File: src/rtl/withdraw.sv
// withdraw: ATM withdrawal controller.
// Checks a requested note count against the balance and the per-transaction
// limit, then dispenses notes one at a time over a req/ack handshake and
// pulses count_down once per dispensed note.
// Optional feature macro: WD_DAILY_LIMIT_EN adds a cumulative daily note limit
// that is cleared by day_clr.
module withdraw #(
    parameter int AMT_W       = 8,
    parameter int BAL_W       = 16,
    parameter int MAX_NOTES   = 40,
    parameter int TIMEOUT     = 1000,
    parameter int DAILY_LIMIT = 100
) (
    input  logic             clk,
    input  logic             res,
    input  logic             wd_en,
    input  logic [AMT_W-1:0] amount,
    input  logic [BAL_W-1:0] balance,
    input  logic             disp_ack,
    input  logic             day_clr,
    output logic             disp_req,
    output logic             count_down,
    output logic             busy,
    output logic             done,
    output logic             deny,
    output logic             fault
);

    localparam int TMR_W = (TIMEOUT > 1) ? $clog2(TIMEOUT + 1) : 1;
    localparam int CMP_W = ((AMT_W > BAL_W) ? AMT_W : BAL_W) + 1;

    localparam logic [TMR_W-1:0] TMR_LAST  = TMR_W'(TIMEOUT - 1);
    localparam logic [CMP_W-1:0] MAX_EXT   = CMP_W'(MAX_NOTES);
    localparam logic [AMT_W-1:0] REM_ONE   = AMT_W'(1);

    typedef enum logic [2:0] {
        S_IDLE,
        S_CHECK,
        S_DISP,
        S_NEXT,
        S_DONE,
        S_DENY,
        S_FAULT
    } state_t;

    state_t           state_q, state_d;
    logic [AMT_W-1:0] rem_q, rem_d;
    logic [TMR_W-1:0] timer_q, timer_d;
    logic             prev_q, prev_d;

    logic             start_req;
    logic             deny_cond;
    logic             daily_deny;

    logic [CMP_W-1:0] rem_ext;
    logic [CMP_W-1:0] bal_ext;

    assign rem_ext   = CMP_W'(rem_q);
    assign bal_ext   = CMP_W'(balance);
    assign start_req = wd_en & ~prev_q;
    assign prev_d    = wd_en;

`ifdef WD_DAILY_LIMIT_EN
    localparam int DAY_W = 16;
    localparam int SUM_W = ((DAY_W > AMT_W) ? DAY_W : AMT_W) + 1;
    localparam logic [SUM_W-1:0] DAY_LIM = SUM_W'(DAILY_LIMIT);

    logic [DAY_W-1:0] daily_total_q, daily_total_d;
    logic [SUM_W-1:0] daily_sum;

    assign daily_sum  = SUM_W'(daily_total_q) + SUM_W'(rem_q);
    assign daily_deny = (daily_sum > DAY_LIM);

    // Daily total counts dispensed notes, saturates, and day_clr overrides an increment
    always_comb begin
        daily_total_d = daily_total_q;
        if (day_clr) begin
            daily_total_d = '0;
        end else if ((state_q == S_NEXT) && (daily_total_q != {DAY_W{1'b1}})) begin
            daily_total_d = daily_total_q + DAY_W'(1);
        end
    end

    // Daily total register
    always_ff @(posedge clk or negedge res) begin
        if (!res) begin
            daily_total_q <= '0;
        end else begin
            daily_total_q <= daily_total_d;
        end
    end
`else
    localparam logic [31:0] DAILY_LIMIT_U = DAILY_LIMIT;
    logic unused_daily;

    assign unused_daily = ^{day_clr, DAILY_LIMIT_U};
    assign daily_deny   = 1'b0;
`endif

    assign deny_cond = (rem_q == '0) || (rem_ext > bal_ext) || (rem_ext > MAX_EXT) || daily_deny;

    // State and datapath registers; prev resets high so a held wd_en is not an edge
    always_ff @(posedge clk or negedge res) begin
        if (!res) begin
            state_q <= S_IDLE;
            rem_q   <= '0;
            timer_q <= '0;
            prev_q  <= 1'b1;
        end else begin
            state_q <= state_d;
            rem_q   <= rem_d;
            timer_q <= timer_d;
            prev_q  <= prev_d;
        end
    end

    // Next-state logic and per-state updates of remaining notes and ack timer
    always_comb begin
        state_d = state_q;
        rem_d   = rem_q;
        timer_d = timer_q;
        case (state_q)
            S_IDLE: begin
                if (start_req) begin
                    rem_d   = amount;
                    state_d = S_CHECK;
                end
            end
            S_CHECK: begin
                if (deny_cond) begin
                    state_d = S_DENY;
                end else begin
                    timer_d = '0;
                    state_d = S_DISP;
                end
            end
            S_DISP: begin
                if (disp_ack) begin
                    state_d = S_NEXT;
                end else if (timer_q == TMR_LAST) begin
                    state_d = S_FAULT;
                end else begin
                    timer_d = timer_q + TMR_W'(1);
                end
            end
            S_NEXT: begin
                rem_d   = rem_q - REM_ONE;
                timer_d = '0;
                state_d = (rem_q == REM_ONE) ? S_DONE : S_DISP;
            end
            S_DONE: begin
                state_d = S_IDLE;
            end
            S_DENY: begin
                state_d = S_IDLE;
            end
            S_FAULT: begin
                rem_d   = '0;
                state_d = S_IDLE;
            end
            default: begin
                state_d = S_IDLE;
            end
        endcase
    end

    // Outputs decoded purely from the registered state
    always_comb begin
        disp_req   = 1'b0;
        count_down = 1'b0;
        done       = 1'b0;
        deny       = 1'b0;
        fault      = 1'b0;
        busy       = (state_q != S_IDLE);
        case (state_q)
            S_DISP:  disp_req   = 1'b1;
            S_NEXT:  count_down = 1'b1;
            S_DONE:  done       = 1'b1;
            S_DENY:  deny       = 1'b1;
            S_FAULT: fault      = 1'b1;
            default: ;
        endcase
    end

endmodule

File: config.mk
export PLATFORM = asap7
export DESIGN_NAME = withdraw
export DESIGN_NICKNAME = d
export VERILOG_FILES = /design/src/rtl/withdraw.sv
export SDC_FILE = /design/constraint.sdc
export NUM_CORES = 1
export LEC_CHECK = 0
export BUFFER_PORTS_ARGS = -buffer_cell BUFx2_ASAP7_75t_R
export CORE_MARGIN = 3
export CORE_UTILIZATION = 40
export CORNER = TC
export CTS_CLUSTER_DIAMETER = 40
export DETAILED_ROUTE_END_ITERATION = 8
export RECOVER_POWER = 25
export REMOVE_ABC_BUFFERS = 1
export SYNTH_ARGS = -nofsm -noshare
export SYNTH_HDL_FRONTEND = slang
export SYNTH_SLANG_ARGS = --single-unit
export TNS_END_PERCENT = 50
File: constraint.sdc
# times in ps, capacitances in fF
create_clock -name clk -period 420 [get_ports clk]
set_input_delay 42 -clock clk [delete_from_list [all_inputs] [get_ports clk]]
set_output_delay 42 -clock clk [all_outputs]
set_load 5 [all_outputs]
Word level (Yosys, flattened, before mapping)
Cells that the tools add are included.
{"block": "totals", "reg_bits": 22, "in_bits": 29, "output_inout_bits": 6, "word_cells": 50}
{"block": "classes", "addsub": 2, "n_lt_le_gt_ge": 2, "eq_ne": 13, "mux": 17, "n_bitwise": 2, "n_reduce_logical": 10}
{"op": "two-way mux 10 bit", "n": 3}
{"op": "one-hot mux 10 bit (3 select lines)", "n": 1}
{"op": "one-hot mux 8 bit (3 select lines)", "n": 1}
{"op": "greater-than comparator 8 x 16 -> 1 bit", "n": 1}
{"op": "two-way mux 3 bit", "n": 5}
{"op": "one-hot mux 3 bit (4 select lines)", "n": 1}
{"op": "adder 10 x 1 -> 10 bit, second input constant", "n": 1}
{"op": "== test 10 bit, second input constant", "n": 1}
{"op": "== test 3 bit, second input constant", "n": 3}
{"op": "nonzero test 3 bit", "n": 3}
{"op": "== test 8 x 1 -> 1 bit, second input constant", "n": 1}
{"op": "greater-than comparator 8 x 6 -> 1 bit, second input constant", "n": 1}
{"op": "logical NOT 8 bit", "n": 1}
{"op": "two-way mux 8 bit", "n": 1}
{"op": "inequality test 2 bit, second input constant", "n": 4}
{"op": "subtractor 8 x 1 -> 8 bit, second input constant", "n": 1}
{"op": "== test 3 x 2 -> 1 bit, second input constant", "n": 2}
{"op": "two-way mux 1 bit", "n": 5}
{"op": "AND reduction 2 bit", "n": 2}
{"op": "AND reduction 4 bit", "n": 1}
{"op": "== test 3 x 1 -> 1 bit, second input constant", "n": 1}
{"op": "logical NOT 3 bit", "n": 1}
{"op": "inequality test 3 bit, second input constant", "n": 1}
{"op": "logical OR 1 bit", "n": 2}
{"op": "2 further kinds", "n": 2}

Logic depth before layout (Yosys ltp)
{"block": "logic_depth", "word_depth": 5, "depth_mapped": 9, "depth_no_buf": 7}

Worst setup path after synthesis
OpenSTA, ideal clock, no wires.
{"block": "synth_timing", "path_type": "flip-flop to flip-flop", "startpoint": "register rem_q[3]", "endpoint": "register timer_q[8]", "setup_time_ps": 8.4, "arrival_ps": 296.8, "required_ps": 411.6, "setup_slack_ps": 114.8, "stages_incl_launch_ff": 9, "n_path_buf": 1, "period_less_slack_ps": 305.2, "path_cell_list": "DFFASRHQNx1 -> BUFx6f -> XOR2x1 -> OA211x2 -> OA21x2 -> OR5x1 -> OA21x2 -> AO21x2 -> AO21x2"}
{"block": "synth_via", "elab_chain_len": 5, "word_cells_on_any_way": 7, "classes_between": "order compare: 2; eq/ne: 1; reduce/logical: 4"}
{"item": "start: declaration", "line": "47", "text": "logic [AMT_W-1:0] rem_q, rem_d;"}
{"item": "start signal: assignment", "line": "111", "text": "rem_q <= rem_d;"}
{"item": "greater-than comparator 8 x 16 -> 1 bit / logical NOT 8 bit (equally long branches)", "line": "100", "text": "assign deny_cond = (rem_q == '0) || (rem_ext > bal_ext) || (rem_ext > MAX_EXT) || daily_deny;"}
{"item": "logical OR 1 bit", "line": "100"}
{"item": "logical OR 1 bit (*)", "line": "100"}
{"item": "inequality test 2 bit (no source line) (*)"}
{"item": "AND reduction 4 bit (no source line) (*)"}
{"item": "end signal: assignment", "line": "112", "text": "timer_q <= timer_d;"}
{"item": "end: declaration", "line": "48", "text": "logic [TMR_W-1:0] timer_q, timer_d;"}
Every way passes the cells marked *; elsewhere a longest branch is shown, timed or not.
A chain may end at the register's enable or synchronous reset.

Worst setup path in the final report
{"block": "layout_timing", "startpoint": "register state_q[0]", "endpoint": "output disp_req"}
{"block": "layout_via", "elab_chain_len": 2}
{"item": "start: declaration", "line": "46", "text": "state_t state_q, state_d;"}
{"item": "start signal: assignment", "line": "110", "text": "state_q <= state_d;"}
{"item": "== test 3 x 2 -> 1 bit", "line": "175", "text": "case (state_q)"}
{"item": "two-way mux 1 bit", "line": "175"}
{"item": "end: declaration", "line": "21", "text": "output logic disp_req,"}
Every way passes these cells.

==> results.md <==
* Syn_area_per_cell at 0.130 µm²
* Root buffer cell: BUFx2
* Fin. max-slew vios at 0
* M3 Routed Length at 229 µm
* Cell Rows at 28
* Fill count at 326
* Max frequency at about 2.9 GHz
* DIE WIDTH at 13.9 µm
* Routed M2 length at roughly 190 µm
* Postcts setup bufs at 0
* Startpoint types: flop
* Fin cells at roughly 300
* Part of the power in registers at a little under a third
* Main synth FF type: DFFASRHQNx1
* Routed Antenna Nets at 0
* Crit path buffers/inverters at 3
* Final Wtd Congestion at 0.555
* Post-cts resize count at 0
* Layout area overhead at 19.0%
* Clk Latency, worst-skew pair at roughly 49 ps
* Nets@finish at around 270
* Vias in the first global route at about 1700
* WL final at between 500 and 600 µm
* Asr flop ratio synth at 100%
* Yosys top cell by area: DFFASRHQNx1
* Diode count at 0
* Remaining global-route overflow at 0
* M4 routed WL at between 50 and 60 µm
* Part of the power in combinational logic at between 60% and 70%
* PortBufs at 33
* Switching Share at a little under half
* Via count at between 1500 and 2000
* Leakage Power at slightly below 20 nW
* Critical Path RT at around 380 ps
* Final standard cell utilization of the core at between 40% and 50%
* H-tree Lvls at 1
* Post-Route Skew at 5.53 ps
* DP HPWL at 430 µm
* Core Box Area at 59.2 µm²
* CTS tree: built
* Final hold vios at 0
* Initial drt markers at 27
* Final setup fails at 0
* Critical path fanouts, max at 9
* M2 Usage GRT at between 7 and 8%
* Pint at ~0.22 mW
* RSZ-0062 raised after global routing: no
* Crit Path Class: reg -> out
* PwrDens at approximately 14000 nW/µm²
* Outcome: finished, final reports clean
* Slowest CP cell: DFFASRHQNx1
* Synth top area cells: DFFASRHQNx1, AO21x1, AOI21x1
* Vias/cell at between 6 and 7
* Mapped Area at approximately 25 µm²
* Critical path's most frequent cell: INVx1
* Clk buf depth at 2
* # hold bufs at CTS at 2
* Peak supply drop at between 2 and 3 mV
* Initial Utilization at 41.8%
* Worst EP arrival at 307 ps
* Clock Power Share at 8.3%
* Pwr Total at 0.414 mW
* Setup crit end kind: output port
* TritonCTS Buffers at 3
* Hold crit path type: in -> reg
* M4 Usage GRT at approximately 2.0%
* Share of post-route cells with drive strength above 1 at approximately 33%
* Ports at 35
* First-pass GRT wire length at between 800 and 900 µm
* DIE AREA at around 190 µm²
* Seq/Total Area, Yosys at 33.7%
* Syn. warnings at 1
* CP delay by family, top: buffers and inverters
* Unique cell type count in the Yosys netlist at 35
* Largest net degree at the start of global routing at 23
* Die span in y at 13.9 µm
* M3 Track Usage GR at under 10%
* CTS clock-pin slew for the worst setup and hold paths at between 30 and 40 ps
* Max-cap violations at 0
* Least-Margin Pin Slew at about 110 ps
* Clock Sinks at 22
* Yosys top cell area share at ~34%
* CP max stage delay at just under 90 ps
* DRT Pass-1 Iters at 4
* Cell count after synthesis at between 150 and 200
* Gr busiest metal: M2
* WL/cell at 1.80 µm
* # DRC at 0
* Crit path time final at ~350 ps
* Final setup TNS at 0 ps
* FF+latch count, synth at 22
* Period utilisation layout at around 83%
* Cell total after placement at 291
* GRT Util Overall at approximately 3.4%
* Crit-path cells: INVx1, OR3x1, INVx1, BUFx2
* Psw at a little under 0.2 mW
* Slew HR at approximately two thirds
## logic make-up (layout without fill, tap and decap cells)
family,Yosys count,count (layout),synth area share (%)
buf+inv,33,63,7.84
simple gates,61,61,23.8
flops,22,22,33.7
compound gates,66,66,29.8
xor+xnor,7,7,4.66
other cells,1,22,0.177
## final timing paths
path	startpoint	end	slack, ps	depth (start not counted)
max in group asynchronous	res	prev_q	348	2
min reg2reg	timer_q[7]	timer_q[7]	69	1
min in group asynchronous	res	timer_q[5]	13	2
max reg2reg	state_q[0]	timer_q[9]	76	6
min	wd_en	prev_q	6	2
max	state_q[0]	disp_req	71	4
## flip-flops by register name, summed over array words and instances, names as in the netlist
signal,count
timer_q,10
rem_q,8
state_q,3
prev_q,1
## per-layer routing
| layer | share of wire [%] | vias up |
|---|---|---|
| M7 | 0 | - |
| M6 | 0 | 0 |
| M5 | 10 | 0 |
| M4 | 10 | 49 |
| M3 | 43 | 88 |
| M2 | 36 | 989 |
| M1 | - | 760 |
## per-stage QoR
stage | hold WS (ps) | setup WS, ps | cell area (µm²)
3_3_place_gp | 48.6 | 76.5 | 28.9
4_1_cts | 4.21 | 68.3 | 29.5
6_report | 6.35 | 70.8 | 29.5
5_1_grt | 2.81 | 55.9 | 29.5
3_5_place_dp | 49.0 | 78.8 | 28.9
2_1_floorplan | 15.3 | 85.8 | 24.7
## worst reg2reg max path: cells and delay by family (launching register included)
family / cells / stage delay [ps]
AO/OA/AOI/OAI: 1 / 29
flip-flops: 1 / 88
buffers and inverters: 1 / 31
AND/OR/NAND/NOR: 4 / 184
## synthesized netlist by cell type (all sizes together), types with 2 or more instances
cell type,n
AND2,6
AND3,8
AND4,4
AND5,2
AO21,23
AO22,2
AO221,3
AO32,5
AOI21,9
BUF,11
DFFASRHQN,22
INV,22
NAND2,10
NAND3,2
NOR2,7
OA21,8
OA211,5
OAI21,7
OR2,3
OR3,10
OR4,6
OR5,3
XOR2,7
## layout make-up
type	count	area, µm²	area share, %
inverters	22	0.977	3.32
tie cells	22	0.962	3.27
clock buffers	4	0.394	1.34
multi-input cells	134	14.4	49.0
flip-flops and latches	22	8.34	28.3
repair buffers	37	2.73	9.26
well taps	56	1.63	5.54
## power groups by stage
stage	Combinational (mW)	Sequential [mW]	Clock [mW]
floorplan	0.212	0.125	0
global placement	0.255	0.127	0
detailed placement	0.254	0.127	0
CTS	0.256	0.125	0.0355
global route	0.269	0.128	0.0366
finish	0.254	0.125	0.0342
## layout by cell type (no fill, tap or decap), types with 2 or more instances in the layout
master       netlist  final
AND2x2             6      6
AND3x1             7      7
AND4x1             4      4
AND5x1             2      2
AO21x1            18     18
AO21x2             5      5
AO221x2            2      2
AO22x1             2      2
AO32x1             5      5
AOI21x1            9      9
BUFx2              4     38
BUFx3              6      2
DFFASRHQNx1       22     22
INVx1             21     21
NAND2x1           10     10
NAND3x1            2      2
NOR2x1             7      7
OA211x2            5      5
OA21x2             8      8
OAI21x1            7      7
OR2x2              3      3
OR3x1             10     10
OR4x1              6      6
OR5x1              3      3
TIEHIx1            1     22
XOR2x1             2      2
XOR2x2             5      5
No activity file was read; power rests on OpenSTA's default activity.
